===== config.mk =====
export PLATFORM = ihp-sg13g2
export DESIGN_NAME = clk_dncnt_timer_flat
export DESIGN_NICKNAME = d
export VERILOG_FILES = /design/src/rtl/clk_dncnt_timer_if.sv /design/src/rtl/clk_dncnt_timer.sv /design/src/flat_wrapper.sv
export SDC_FILE = /design/constraint.sdc
export NUM_CORES = 1
export LEC_CHECK = 0
export ABC_AREA = 0
export BUFFER_PORTS_ARGS = -buffer_cell sg13g2_buf_2
export CELL_PAD_IN_SITES_DETAIL_PLACEMENT = 0
export CELL_PAD_IN_SITES_GLOBAL_PLACEMENT = 1
export CORE_UTILIZATION = 45
export DETAILED_ROUTE_END_ITERATION = 10
export PLACE_DENSITY_LB_ADDON = 0.08
export RECOVER_POWER = 50
export SETUP_SLACK_MARGIN = 0.2
export SYNTH_ARGS = -nofsm -noshare
export SYNTH_HDL_FRONTEND = slang
export SYNTH_SLANG_ARGS = --single-unit

===== constraint.sdc =====
create_clock -name clk -period 1.4 [get_ports clk]
set_input_delay 0.07 -clock clk [delete_from_list [all_inputs] [get_ports clk]]
set_output_delay 0.07 -clock clk [all_outputs]
set_load 0.03 [all_outputs]

===== src/rtl/clk_dncnt_timer_if.sv =====
// clk_dncnt_timer_if: control/status bundle for the down-counting timer.
//   start, stop      : command levels (stop wins over start)
//   load_val         : start/reload value, captured on an accepted start
//   prescale         : tick period minus one, captured on an accepted start
//   reload_en        : auto-reload select, sampled at each terminal event
//   cnt, tc, busy    : registered count, terminal-count pulse, run flag
// master = the side issuing commands, slave = the timer.
interface clk_dncnt_timer_if #(
    parameter int WIDTH = 8,
    parameter int PRE_W = 4
);
    logic             start;
    logic             stop;
    logic [WIDTH-1:0] load_val;
    logic [PRE_W-1:0] prescale;
    logic             reload_en;
    logic [WIDTH-1:0] cnt;
    logic             tc;
    logic             busy;

    modport master (
        output start, stop, load_val, prescale, reload_en,
        input  cnt, tc, busy
    );

    modport slave (
        input  start, stop, load_val, prescale, reload_en,
        output cnt, tc, busy
    );
endinterface


===== src/rtl/clk_dncnt_timer.sv =====
// fa: one-bit full-adder cell.
//   a, b, ci : addends and carry in
//   s, co    : sum and carry out
module fa (
    input  logic a,
    input  logic b,
    input  logic ci,
    output logic s,
    output logic co
);
    assign s  = a ^ b ^ ci;
    assign co = (a & b) | (ci & (a ^ b));
endmodule

// clk_dncnt_timer: programmable down-counter with prescaler, terminal-count
// pulse and optional auto-reload.
//   clk   : rising-edge clock
//   reset : synchronous, active-high
//   bus   : command/status bundle (slave side)
module clk_dncnt_timer #(
    parameter int WIDTH = 8,
    parameter int PRE_W = 4
) (
    input  logic              clk,
    input  logic              reset,
    clk_dncnt_timer_if.slave  bus
);
    typedef enum logic {IDLE, RUN} state_t;

    state_t           state, state_n;
    logic [WIDTH-1:0] cnt_q, cnt_n;
    logic [WIDTH-1:0] rld_q, rld_n;
    logic [PRE_W-1:0] pre_q, pre_n;
    logic [PRE_W-1:0] pscl_q, pscl_n;
    logic             tc_q, tc_n;

    // Decrement as cnt + all-ones through a ripple of fa cells. The MSB
    // carry-out is 1 for any nonzero cnt, so it doubles as a nonzero flag.
    logic [WIDTH-1:0] dec;
    logic [WIDTH:0]   carry;
    logic             co_msb;

    assign carry[0] = 1'b0;

    fa u_fa [WIDTH-1:0] (
        .a  (cnt_q),
        .b  ({WIDTH{1'b1}}),
        .ci (carry[WIDTH-1:0]),
        .s  (dec),
        .co (carry[WIDTH:1])
    );

    assign co_msb = carry[WIDTH];

    always_ff @(posedge clk) begin
        if (reset) begin
            state  <= IDLE;
            cnt_q  <= '0;
            rld_q  <= '0;
            pre_q  <= '0;
            pscl_q <= '0;
            tc_q   <= 1'b0;
        end else begin
            state  <= state_n;
            cnt_q  <= cnt_n;
            rld_q  <= rld_n;
            pre_q  <= pre_n;
            pscl_q <= pscl_n;
            tc_q   <= tc_n;
        end
    end

    always_comb begin
        state_n = state;
        cnt_n   = cnt_q;
        rld_n   = rld_q;
        pre_n   = pre_q;
        pscl_n  = pscl_q;
        tc_n    = 1'b0;

        // A start from RUN behaves exactly like a start from IDLE, so both
        // states share the load path; stop has already been ruled out.
        if (bus.start && !bus.stop) begin
            if (bus.load_val != '0) begin
                cnt_n   = bus.load_val;
                rld_n   = bus.load_val;
                pre_n   = bus.prescale;
                pscl_n  = bus.prescale;
                state_n = RUN;
            end else begin
                cnt_n   = '0;
                state_n = IDLE;
            end
        end else if (state == RUN) begin
            if (bus.stop) begin
                state_n = IDLE;
            end else if (pre_q != '0) begin
                pre_n = pre_q - PRE_W'(1);
            end else begin
                pre_n = pscl_q;
                if (cnt_q != WIDTH'(1)) begin
                    cnt_n = dec;
                end else begin
                    tc_n = 1'b1;
                    if (bus.reload_en) begin
                        cnt_n = rld_q;
                    end else begin
                        cnt_n   = dec;
                        state_n = IDLE;
                    end
                end
            end
        end
    end

    // RUN is only ever entered with a nonzero count and left on reaching
    // zero, so a zero count inside RUN means the control logic is broken.
    always_ff @(posedge clk) begin
        if (!reset && state == RUN) begin
            assert (co_msb);
        end
    end

    assign bus.cnt  = cnt_q;
    assign bus.tc   = tc_q;
    assign bus.busy = (state == RUN);
endmodule

===== src/flat_wrapper.sv =====
// flat-port wrapper written by rule: the top's interface ports become plain ports
module clk_dncnt_timer_flat 
#(
    parameter int WIDTH = 8,
    parameter int PRE_W = 4
)
  (clk, reset, bus_start, bus_stop, bus_load_val, bus_prescale, bus_reload_en, bus_cnt, bus_tc, bus_busy);
  clk_dncnt_timer_if #(.WIDTH(WIDTH), .PRE_W(PRE_W)) bus_i ();
  input  logic clk;
  input  logic reset;
  input wire logic [$bits(bus_i.start)-1:0] bus_start;
  input wire logic [$bits(bus_i.stop)-1:0] bus_stop;
  input wire logic [$bits(bus_i.load_val)-1:0] bus_load_val;
  input wire logic [$bits(bus_i.prescale)-1:0] bus_prescale;
  input wire logic [$bits(bus_i.reload_en)-1:0] bus_reload_en;
  output wire logic [$bits(bus_i.cnt)-1:0] bus_cnt;
  output wire logic [$bits(bus_i.tc)-1:0] bus_tc;
  output wire logic [$bits(bus_i.busy)-1:0] bus_busy;
  assign bus_i.start = bus_start;
  assign bus_i.stop = bus_stop;
  assign bus_i.load_val = bus_load_val;
  assign bus_i.prescale = bus_prescale;
  assign bus_i.reload_en = bus_reload_en;
  assign bus_cnt = bus_i.cnt;
  assign bus_tc = bus_i.tc;
  assign bus_busy = bus_i.busy;
  clk_dncnt_timer #(.WIDTH(WIDTH), .PRE_W(PRE_W)) u_core (.clk(clk), .reset(reset), .bus(bus_i));
endmodule

Yosys cells after proc, flatten, opt, wreduce, memory -nomap -nowiden
Index checks and enable logic that the tools add are counted.
{ "op_classes": {"addsub": 1, "multipliers": 0, "n_div": 0, "n_lt_le_gt_ge": 0, "eq_ne": 4, "shifts": 0, "mux": 20, "n_bitwise": 28, "reduce_logical": 9} }
{ "ops": {"columns": ["op", "count"], "rows": [
  ["8-bit two-way mux", 7],
  ["4-bit two-way mux", 5],
  ["1-bit inverter", 9],
  ["1-bit two-way mux", 8],
  ["8-bit by 1-bit inequality test with 1-bit output, second input constant", 1],
  ["8-bit nonzero test", 1],
  ["1-bit XOR", 7],
  ["1-bit bitwise AND", 6],
  ["1-bit OR", 6],
  ["3-bit AND reduction", 2],
  ["5-bit OR reduction", 1],
  ["2-bit by 1-bit inequality test with 1-bit output, second input constant", 2],
  ["4-bit nonzero test", 1],
  ["4-bit by 1-bit subtractor with 4-bit output, second input constant", 1],
  ["2-bit inequality test, second input constant", 1],
  ["2-bit AND reduction", 1],
  ["2-bit nonzero test", 1],
  ["1-bit logical AND", 1],
  ["1-bit zero test", 1]
]} }
{ "totals": {"regBits": 26, "latchBits": 0, "ram_bits": 0, "mem_bits_ro": 0, "inputBits": 17, "elab_cells": 68, "memories": 0} }

Logic depth before layout (Yosys ltp)
Gate-level depths: netlist (run 1).
{ "depth": {"ltp_word": 20, "mapped_depth": 6, "mapped_depth_nobuf": 4} }

By module
Synthesis (run 1) repeated with hierarchy kept, for this count alone.
{ "unflattened": {"hier_cells": 215, "area_unflattened_um2": 3154.8} }
{ "modules_own_cells": {"columns": ["mod", "instances", "cells_per_inst", "area_each_um2", "seq_area_each_um2"], "rows": [
  ["clk_dncnt_timer", 1, 175, 2733.9, 1273.7],
  ["fa", 8, 5, 52.6, 0.0]
]} }

Worst setup path after synthesis (run 1)
Ideal clock, no wire load.
{ "synth_path": {"kind": "flip-flop to flip-flop", "startpoint": "register u_core.cnt_q[3] (netlist: u_core.bus.cnt[3])", "endpoint": "register u_core.cnt_q[1] (netlist: u_core.bus.cnt[1])", "arrival_time_ns": 0.848, "required_time_ns": 1.261, "slack_ns": 0.413, "path_stages_with_launch": 5, "n_path_buf": 0, "cell_sequence": "dfrbpq_1 > nor4_2 > and4_2 > a221oi_1 > a221oi_1"} }
{ "synth_via": {"elab_chain_cells": 6} }
{ "synth_rtl": {"columns": ["element", "line", "rtl"], "rows": [
  ["from (decl)", "clk_dncnt_timer.sv:31", "logic [WIDTH-1:0] cnt_q, cnt_n;"],
  ["from (signal assigned)", "clk_dncnt_timer.sv:65", "cnt_q <= cnt_n;"],
  ["8-bit by 1-bit inequality test with 1-bit output", "clk_dncnt_timer.sv:101", "if (cnt_q != WIDTH'(1)) begin"],
  ["8-bit two-way mux", "clk_dncnt_timer.sv:101", null],
  ["8-bit two-way mux", "clk_dncnt_timer.sv:97", "end else if (pre_q != '0) begin"],
  ["8-bit two-way mux", "clk_dncnt_timer.sv:95", "if (bus.stop) begin"],
  ["8-bit two-way mux", "clk_dncnt_timer.sv:94", "end else if (state == RUN) begin"],
  ["8-bit two-way mux", "clk_dncnt_timer.sv:83", "if (bus.start && !bus.stop) begin"]
]} }
Every way passes these cells. The select of a mux whose other input is x is not followed.
A chain may end at the register's enable or synchronous reset.

Final worst setup path (run 1)
{ "layout_path": {"startpoint": "input port bus_load_val[1]", "endpoint": "register u_core.rld_q[3]"} }
{ "layout_via": {"elab_chain_cells": 2} }
{ "layout_rtl": {"columns": ["element", "line", "rtl"], "rows": [
  ["from (decl)", "flat_wrapper.sv:13", "input wire logic [$bits(bus_i.load_val)-1:0] bus_load_val;"],
  ["8-bit nonzero test", "clk_dncnt_timer.sv:84", "if (bus.load_val != '0) begin"],
  ["2-bit AND reduction (no line)", null, null],
  ["to (signal assigned)", "clk_dncnt_timer.sv:66", "rld_q <= rld_n;"],
  ["to (decl)", "clk_dncnt_timer.sv:32", "logic [WIDTH-1:0] rld_q, rld_n;"]
]} }
Every way passes these cells.

==> flow_metrics.tcl, run 1 <==
set metrics [dict create \
    status "finished clean" \
    cp_max_fo 8 \
    die_area_mm2 0.0133 \
    criticalPathCategory "in2reg" \
    synth.top_cell.area_share_pct 44.0 \
    drv_fanout 0 \
    finalMaxSlewViolations 0 \
    netlist_top_cells_area "dfrbpq_1 (44%), nand2_1 (6.3%), a221oi_1 (5.5%), a21oi_1 (4.7%), o21ai_1 (4.4%)" \
    path_delay_family "simple AND/OR/NAND/NOR gates" \
    seq_area_frac_synth_pct 44.0 \
    grt_max_degree 9 \
    setup_violations 0 \
    power.density_mw_per_mm2 482 \
    clkSinkCount 26 \
    fmax_ghz 0.887 \
    track_usage_pct 6.26 \
    finalCriticalPeriod_ps 1130 \
    route.metal3.wl_um 2770 \
    drtPass1Iterations 4 \
    first_global_vias 1576 \
    drv_cap 0 \
    yosys.area.top_type "dfrbpq_1" \
    coreArea_mm2 0.00602 \
    cp_slowest_cell "nor4_1" \
    port_buffers 26 \
    wl_per_cell_um 23.4 \
    place.gp.congestion 0.484 \
    vdd_drop_max_v 0.00334 \
    syn_area_mm2 0.00290 \
    final_util_pct 55.0 \
    metal4WireLength_um 271 \
    worstPathBufferInverterCount 2 \
    drc 0 \
    crit_path_end_kind "flop" \
    wl_um 5800 \
    insertion_delay_ps 200 \
    yosys_warnings 1 \
    ys_types 29 \
    die_h_um 115 \
    fin_nets 265 \
    io-pin-count 27 \
    grt_first_pass_wirelength_um 9490 \
    vias_per_cell 6.25 \
    dp_hpwl_um 4690 \
    drt_iter0_drc 100 \
    fin_area_mm2 0.00331 \
    ys_seq_elements 26 \
    cts.clk_slew.worst_paths_ps 40 \
    vias 1549 \
    tightest_slew_ps 410 \
    fp-row-count 20 \
    start_util_pct 48.1 \
    wl_metal2_um 2760 \
    die_x_um 115 \
    hold_buffers 0 \
    cp_slowest_stage_delay_ps 380 \
    overflow 0 \
    post-route-period-util_pct 80.6 \
    drive_gt1_share_pct 12.1 \
    grt_setup_unrepaired "true" \
    syn_inst 193 \
    taps 0 \
    cts-root-buf "buf_4" \
    ant_nets 0 \
    cts.path.max_buffers 2 \
    min_path_type "in2reg" \
    slew_headroom_pct 83.6 \
    cp.required_ps 1470 \
    cts_tree "done" \
    cts_buffers 5 \
    finalSetupTns_ps 0 \
    path_cells "buf_1 > nor4_1 > a21o_1 > buf_1 > nand2_1 > a21oi_1" \
    hold_violations 0 \
    area_growth_pct 14.4 \
    diodes 0 \
    finalClockSkew_ps 5.43 \
    startpoint_type "primary input" \
    worstPathArrival_ps 1190 \
    syn_avg_cell_area_um2 15.0 \
    place_area_mm2 0.00323 \
    cts_htree_levels 2 \
    layout_common_cells "dfrbpq_1 (26), tiehi (26), nand2_1 (25)" \
    crit_top_cell "buf_1" \
    p_leak_nw 178 \
    antenna_found_initial 0 \
]
## what timing repair did
item / 4_1_cts / 5_1_grt
pin swaps: 1 / 3
setup buffers: 0 / 3
hold endpoints to repair: 0 / 0
endpoints found under the setup margin: 2 / 8
gates resized for setup: 0 / 1
cloned: 0 / 0
## flip-flops by register name, summed over array words and instances, names as in the netlist
| signal | count |
|---|---|
| u_core.rld_q | 8 |
| u_core.pre_q | 4 |
| u_core.bus.cnt | 8 |
| u_core.pscl_q | 4 |
| u_core.bus.tc | 1 |
| u_core.bus.busy | 1 |
## final cells by class
cell class / count / area [µm²]
clock buffers: 5 / 72.6
fillers: 368 / 2710
repair buffers: 41 / 334
inverters: 7 / 38.1
multi-input cells: 141 / 1400
flip-flops and latches: 26 / 1270
clock inverters: 2 / 10.9
tie cells: 26 / 189
## synth_stat cells (all sizes together)
cell type / instances
nand3: 11
and4: 2
nor3: 5
nand3b: 2
a21o: 6
a21oi: 15
and2: 3
a22oi: 8
dfrbpq: 26
nand2b: 4
o21ai: 14
nand4: 6
a221oi: 11
inv: 7
tiehi: 1
nand2: 25
nor2: 15
or3: 1
or2: 2
nor2b: 6
nor4: 5
buf: 18
## cells by family (layout without fill, tap and decap cells)
group,count (synthesis),in the layout,share of synthesized area (%)
buf+inv,25,55,7.21
flops,26,26,44.0
other cells,1,26,0.251
compound gates,54,54,20.2
simple gates,87,87,28.3
## stage by stage
step / instances / setup WS [ps] / power [W] / hold WS (ps)
floorplan: 218 / 413 / 0.00125 / 176
global placement: 238 / 241 / 0.00131 / 237
detailed placement: 238 / 193 / 0.00131 / 244
CTS: 245 / 204 / 0.00160 / 33.3
global route: 248 / 154 / 0.00167 / 37.7
finish: 248 / 272 / 0.00160 / 40.5
## where the power goes
part	total (W)	switching (W)	internal, W
Sequential	0.00108	0.0000271	0.00105
Combinational	0.000227	0.000140	0.0000868
Clock	0.000294	0.000157	0.000136
Total	0.00160	0.000324	0.00127
## per-layer routing
layer	track usage, %	part of all wire, %
Metal2	15.1	48
Metal3	10.4	48
Metal4	0.141	4.7
Metal5	0	0
## worst paths after layout
check,startpoint,endpoint,slack (ps),cells after the start
max reg2reg,u_core.pre_q[3],u_core.bus.cnt[1],300,5
max,bus_load_val[1],u_core.rld_q[3],270,6
min,reset,u_core.rld_q[5],40,2
min reg2reg,u_core.rld_q[5],u_core.rld_q[5],300,2
Note: power is estimated with default switching activity, not from simulation.
==> inputs of run 2 (changes only) <==
==> constraint.sdc (replaced) <==
create_clock -name clk -period 1.2 [get_ports clk]
set_input_delay 0.06 -clock clk [delete_from_list [all_inputs] [get_ports clk]]
set_output_delay 0.06 -clock clk [all_outputs]
set_load 0.03 [all_outputs]
==> run 2 against run 1 <==
Against the previous run:
- sequential share of layout area is 2.3 points lower
- register-to-register slack got worse by 140 ps
- critical path depth down 1
- cell area up 7.9%
- clock-buffer cell count is the same
==> flow_metrics.tcl, run 2 (same netlist as run 1, synthesis figures left out) <==
set metrics [dict create \
    status "finished clean" \
    coreArea_mm2 0.00602 \
    cp_max_fo 7 \
    worstPathArrival_ps 1100 \
    cts_tree "done" \
    tightest_slew_ps 382 \
    worstPathBufferInverterCount 1 \
    clkSinkCount 26 \
    post-route-period-util_pct 87.2 \
    insertion_delay_ps 200 \
    cp.required_ps 1260 \
    drive_gt1_share_pct 19.5 \
    drtPass1Iterations 4 \
    fmax_ghz 0.956 \
    path_delay_family "compound AO/OA/AOI/OAI gates" \
    finalMaxSlewViolations 0 \
    r2r_slack_ps 160 \
    die_h_um 115 \
    track_usage_pct 6.63 \
    fin_nets 289 \
    dp_hpwl_um 4980 \
    grt_first_pass_wirelength_um 10000 \
    timing.hold.ws_ps 37.1 \
    route.metal3.wl_um 2920 \
    p_leak_nw 166 \
    criticalPathCategory "in2reg" \
    path_cells "buf_2 > nor4_1 > a21o_1 > nand2_1 > a221oi_1" \
    grt_max_degree 9 \
    cts_buffers 5 \
    port_buffers 26 \
    drt_iter0_drc 99 \
    hold_violations 0 \
    cp_slowest_cell "nor4_1" \
    start_util_pct 48.1 \
    wl_per_cell_um 23.7 \
    drv_cap 0 \
    cts-root-buf "buf_4" \
    vias 1671 \
    finalSetupTns_ps 0 \
    power.density_mw_per_mm2 541 \
    drv_fanout 0 \
    min_path_type "in2reg" \
    die_area_mm2 0.0133 \
    crit_path_start "bus_load_val[7]" \
    antenna_found_initial 0 \
    finalCriticalPeriod_ps 1050 \
    die_x_um 115 \
    metal4WireLength_um 346 \
    setup_violations 0 \
    slew_headroom_pct 84.7 \
    cp_slowest_stage_delay_ps 350 \
    final_util_pct 59.3 \
    cts.clk_slew.worst_paths_ps 50 \
    crit_path_end_kind "flop" \
    io-pin-count 27 \
    wl_um 6450 \
    area_growth_pct 23.4 \
    overflow 0 \
    startpoint_type "primary input" \
    grt_setup_unrepaired "true" \
    cts.path.max_buffers 2 \
    cts_htree_levels 2 \
    ant_nets 0 \
    first_global_vias 1628 \
    wl_metal2_um 3190 \
    fin_area_mm2 0.00357 \
    vdd_drop_max_v 0.00791 \
    worstReg2RegStart "u_core.bus.cnt[5]" \
    final_common_cell "buf_1" \
    diodes 0 \
    hold_buffers 0 \
    dp_cells 249 \
    holdCritStartpoint "bus_prescale[0]" \
    finalClockSkew_ps 6.07 \
    drc 0 \
    place.gp.congestion 0.491 \
    place_area_mm2 0.00333 \
    fp-row-count 20 \
    finalNonFillerCells 272 \
    taps 0 \
    layout_common_cells "buf_1 (41), tiehi (26), nand2_1 (23)" \
    vias_per_cell 6.14 \
]
run 2: cell types whose count changed in the layout (fill, tap and decap cells not counted), moves of 2 or more:
cell,before,now
buf_1,24,41
buf_2,16,21
buf_8,0,2
dfrbpq_1,26,16
dfrbpq_2,0,10
nand2_1,25,23
nand2_2,0,2
nor2b_1,6,4
nor2b_2,0,2
run 2: final timing paths:
path / endpoint / cells past startpoint
setup / recovery: u_core.pre_q[0] / 5
hold / removal: u_core.pscl_q[0] / 3
setup reg to reg: u_core.bus.busy / 6
hold reg to reg: u_core.pscl_q[3] / 2
run 2: routing by layer:
layer / share of wire [%] / track usage, %
Metal2: 49 / 16.2
Metal3: 45 / 10.8
Metal4: 5.4 / 0.141
Metal5: 0 / 0
run 2: per-stage QoR:
stage | setup slack, ps | power, W
after floorplan | 213 | 0.00146
after global placement | 162 | 0.00155
after detailed placement | 117 | 0.00155
after CTS | 202 | 0.00191
after global routing | 83.0 | 0.00201
final | 154 | 0.00193
run 2: worst min-delay path, stage by stage:
cell and delay, ps:
buf_2 60, nand2_1 30, a21oi_1 50
run 2: what timing repair did:
item	4_1_cts	5_1_grt
setup endpoints to repair	12	14
setup buffers	4	12
gates resized for setup	7	11
pin swaps	5	17
run 2: cell type report:
class                           count  area [µm²]
Timing Repair Buffer               65         550
Fill cell                         346        2450
Tie cell                           26         189
Multi-Input combinational cell    141        1420
Clock buffer                        5        72.6
Inverter                            7        38.1
Sequential cell                    26        1290
Clock inverter                      2        10.9
run 2: power by group:
part	internal [W]	switching, W
logic	0.000137	0.000188
registers	0.00123	0.0000265
clock network	0.000159	0.000191
total	0.00153	0.000405
==> inputs of run 3 (changes only) <==
==> constraint.sdc (replaced) <==
create_clock -name clk -period 1.2 [get_ports clk]
set_input_delay 0.06 -clock clk [delete_from_list [all_inputs] [get_ports clk]]
set_output_delay 0.06 -clock clk [all_outputs]
set_load 0.01 [all_outputs]
==> run 3 against run 2 <==
Against the previous run:
- final cell count did not move
- setup slack got worse by 5.3 ps
- sequential power hardly changed
- global-route usage unchanged
- utilization unchanged
- wire length about the same
- die area did not move
- critical endpoint is now u_core.bus.busy
- cell area unchanged
- sequential share of layout area shrank 0.25 points
- worst hold slack hardly changed
- clock-buffer cell count did not move
==> flow_metrics.tcl, run 3 (same netlist as run 1, synthesis figures left out) <==
set metrics [dict create \
    status "finished clean" \
    finalClockSkew_ps 6.67 \
    insertion_delay_ps 200 \
    slew_headroom_pct 85.0 \
    overflow 0 \
    cts_buffers 5 \
    worst_slack_ps 149 \
    criticalPathCategory "reg2reg" \
    grt_first_pass_wirelength_um 10000 \
    die_area_mm2 0.0133 \
    grt_setup_unrepaired "true" \
    drive_gt1_share_pct 19.5 \
    wl_per_cell_um 23.7 \
    hold_violations 0 \
    cts-root-buf "buf_4" \
    crit_path_end_kind "flop" \
    drv_fanout 0 \
    fmax_ghz 0.951 \
    layout_common_cells "buf_1 (36), buf_2 (26), tiehi (26)" \
    vdd_drop_max_v 0.00791 \
    metal4WireLength_um 384 \
    final_util_pct 59.3 \
    finalMaxSlewViolations 0 \
    cts_htree_levels 2 \
    cts_tree "done" \
    finalSetupTns_ps 0 \
    place_ws_ps 117 \
    vias_per_cell 6.19 \
    finalCriticalPeriod_ps 1050 \
    drt_iter0_drc 95 \
    cp_max_fo 4 \
    place.gp.congestion 0.491 \
    clkSinkCount 26 \
    final_common_cell "buf_1" \
    grt_max_degree 9 \
    route.metal3.wl_um 2890 \
    dp_hpwl_um 4980 \
    cts.path.max_buffers 2 \
    first_global_vias 1628 \
    tightest_slew_ps 376 \
    drv_cap 0 \
    coreArea_mm2 0.00602 \
    setup_violations 0 \
    io-pin-count 27 \
    vias 1683 \
    power.density_mw_per_mm2 537 \
    track_usage_pct 6.63 \
    place_area_mm2 0.00333 \
    worstPathArrival_ps 1130 \
    antenna_found_initial 0 \
    fin_area_mm2 0.00357 \
    p_leak_nw 166 \
    drtPass1Iterations 4 \
    wl_metal2_um 3160 \
    hold_buffers 0 \
    post-route-period-util_pct 87.6 \
    top_layer "Metal5" \
    drc 0 \
    diodes 0 \
    min_path_type "in2reg" \
    fin_nets 289 \
    start_util_pct 48.1 \
    ant_nets 0 \
    die_x_um 115 \
    port_buffers 26 \
    final.fill_count 347 \
    fp-row-count 20 \
    area_growth_pct 23.4 \
    wl_um 6450 \
    die_h_um 115 \
    cts.clk_slew.worst_paths_ps 50 \
    cp.required_ps 1270 \
    taps 0 \
    startpoint_type "flop" \
]
run 3: worst max-delay path: stages (launching register included):
cell      delay [ps]
dfrbpq_1         220
nor4_2           150
buf_1            110
buf_1             90
nand4_1          150
o21ai_1          130
a21oi_1           80
run 3: path summary, 6_finish.rpt:
kind,start,to,slack [ps],cells after the start
max,u_core.bus.cnt[5],u_core.bus.busy,150,6
min,bus_prescale[0],u_core.pscl_q[0],40,3
max reg2reg,u_core.bus.cnt[5],u_core.bus.busy,150,6
min reg2reg,u_core.rld_q[4],u_core.rld_q[4],310,2
run 3: metrics by stage:
step                total power [W]  std cells  hold WS (ps)
floorplan                   0.00145        218           166
global placement            0.00153        249           247
detailed placement          0.00154        249           250
CTS                         0.00190        260          34.8
global route                0.00200        272          32.5
finish                      0.00192        272          36.8
run 3: repair_timing:
| item | 4_1_cts | 5_1_grt |
|---|---|---|
| setup buffers | 4 | 12 |
| gates resized for setup | 7 | 11 |
| endpoints found under the setup margin | 12 | 14 |
| hold endpoints to repair | 0 | 0 |
| pin swaps | 5 | 17 |
run 3: area by class of cell:
cell class	count	area (µm²)	area share [%]
Multi-Input combinational cell	141	1420	39.8
Sequential cell	26	1280	35.9
Timing Repair Buffer	65	559	15.6
Tie cell	26	189	5.28
Clock buffer	5	72.6	2.03
Inverter	7	38.1	1.07
Clock inverter	2	10.9	0.305
run 3: where the power goes:
part / total (W) / switching (W) / internal [W]
sequential: 0.00126 / 0.0000267 / 0.00123
combinational: 0.000312 / 0.000173 / 0.000138
clock: 0.000351 / 0.000192 / 0.000159
total: 0.00192 / 0.000392 / 0.00153
run 3: metal layers:
metal / up-vias / track usage, %
Metal1: 843 / -
Metal2: 755 / 16.2
Metal3: 81 / 10.8
Metal4: 4 / 0.141
Metal5: - / 0
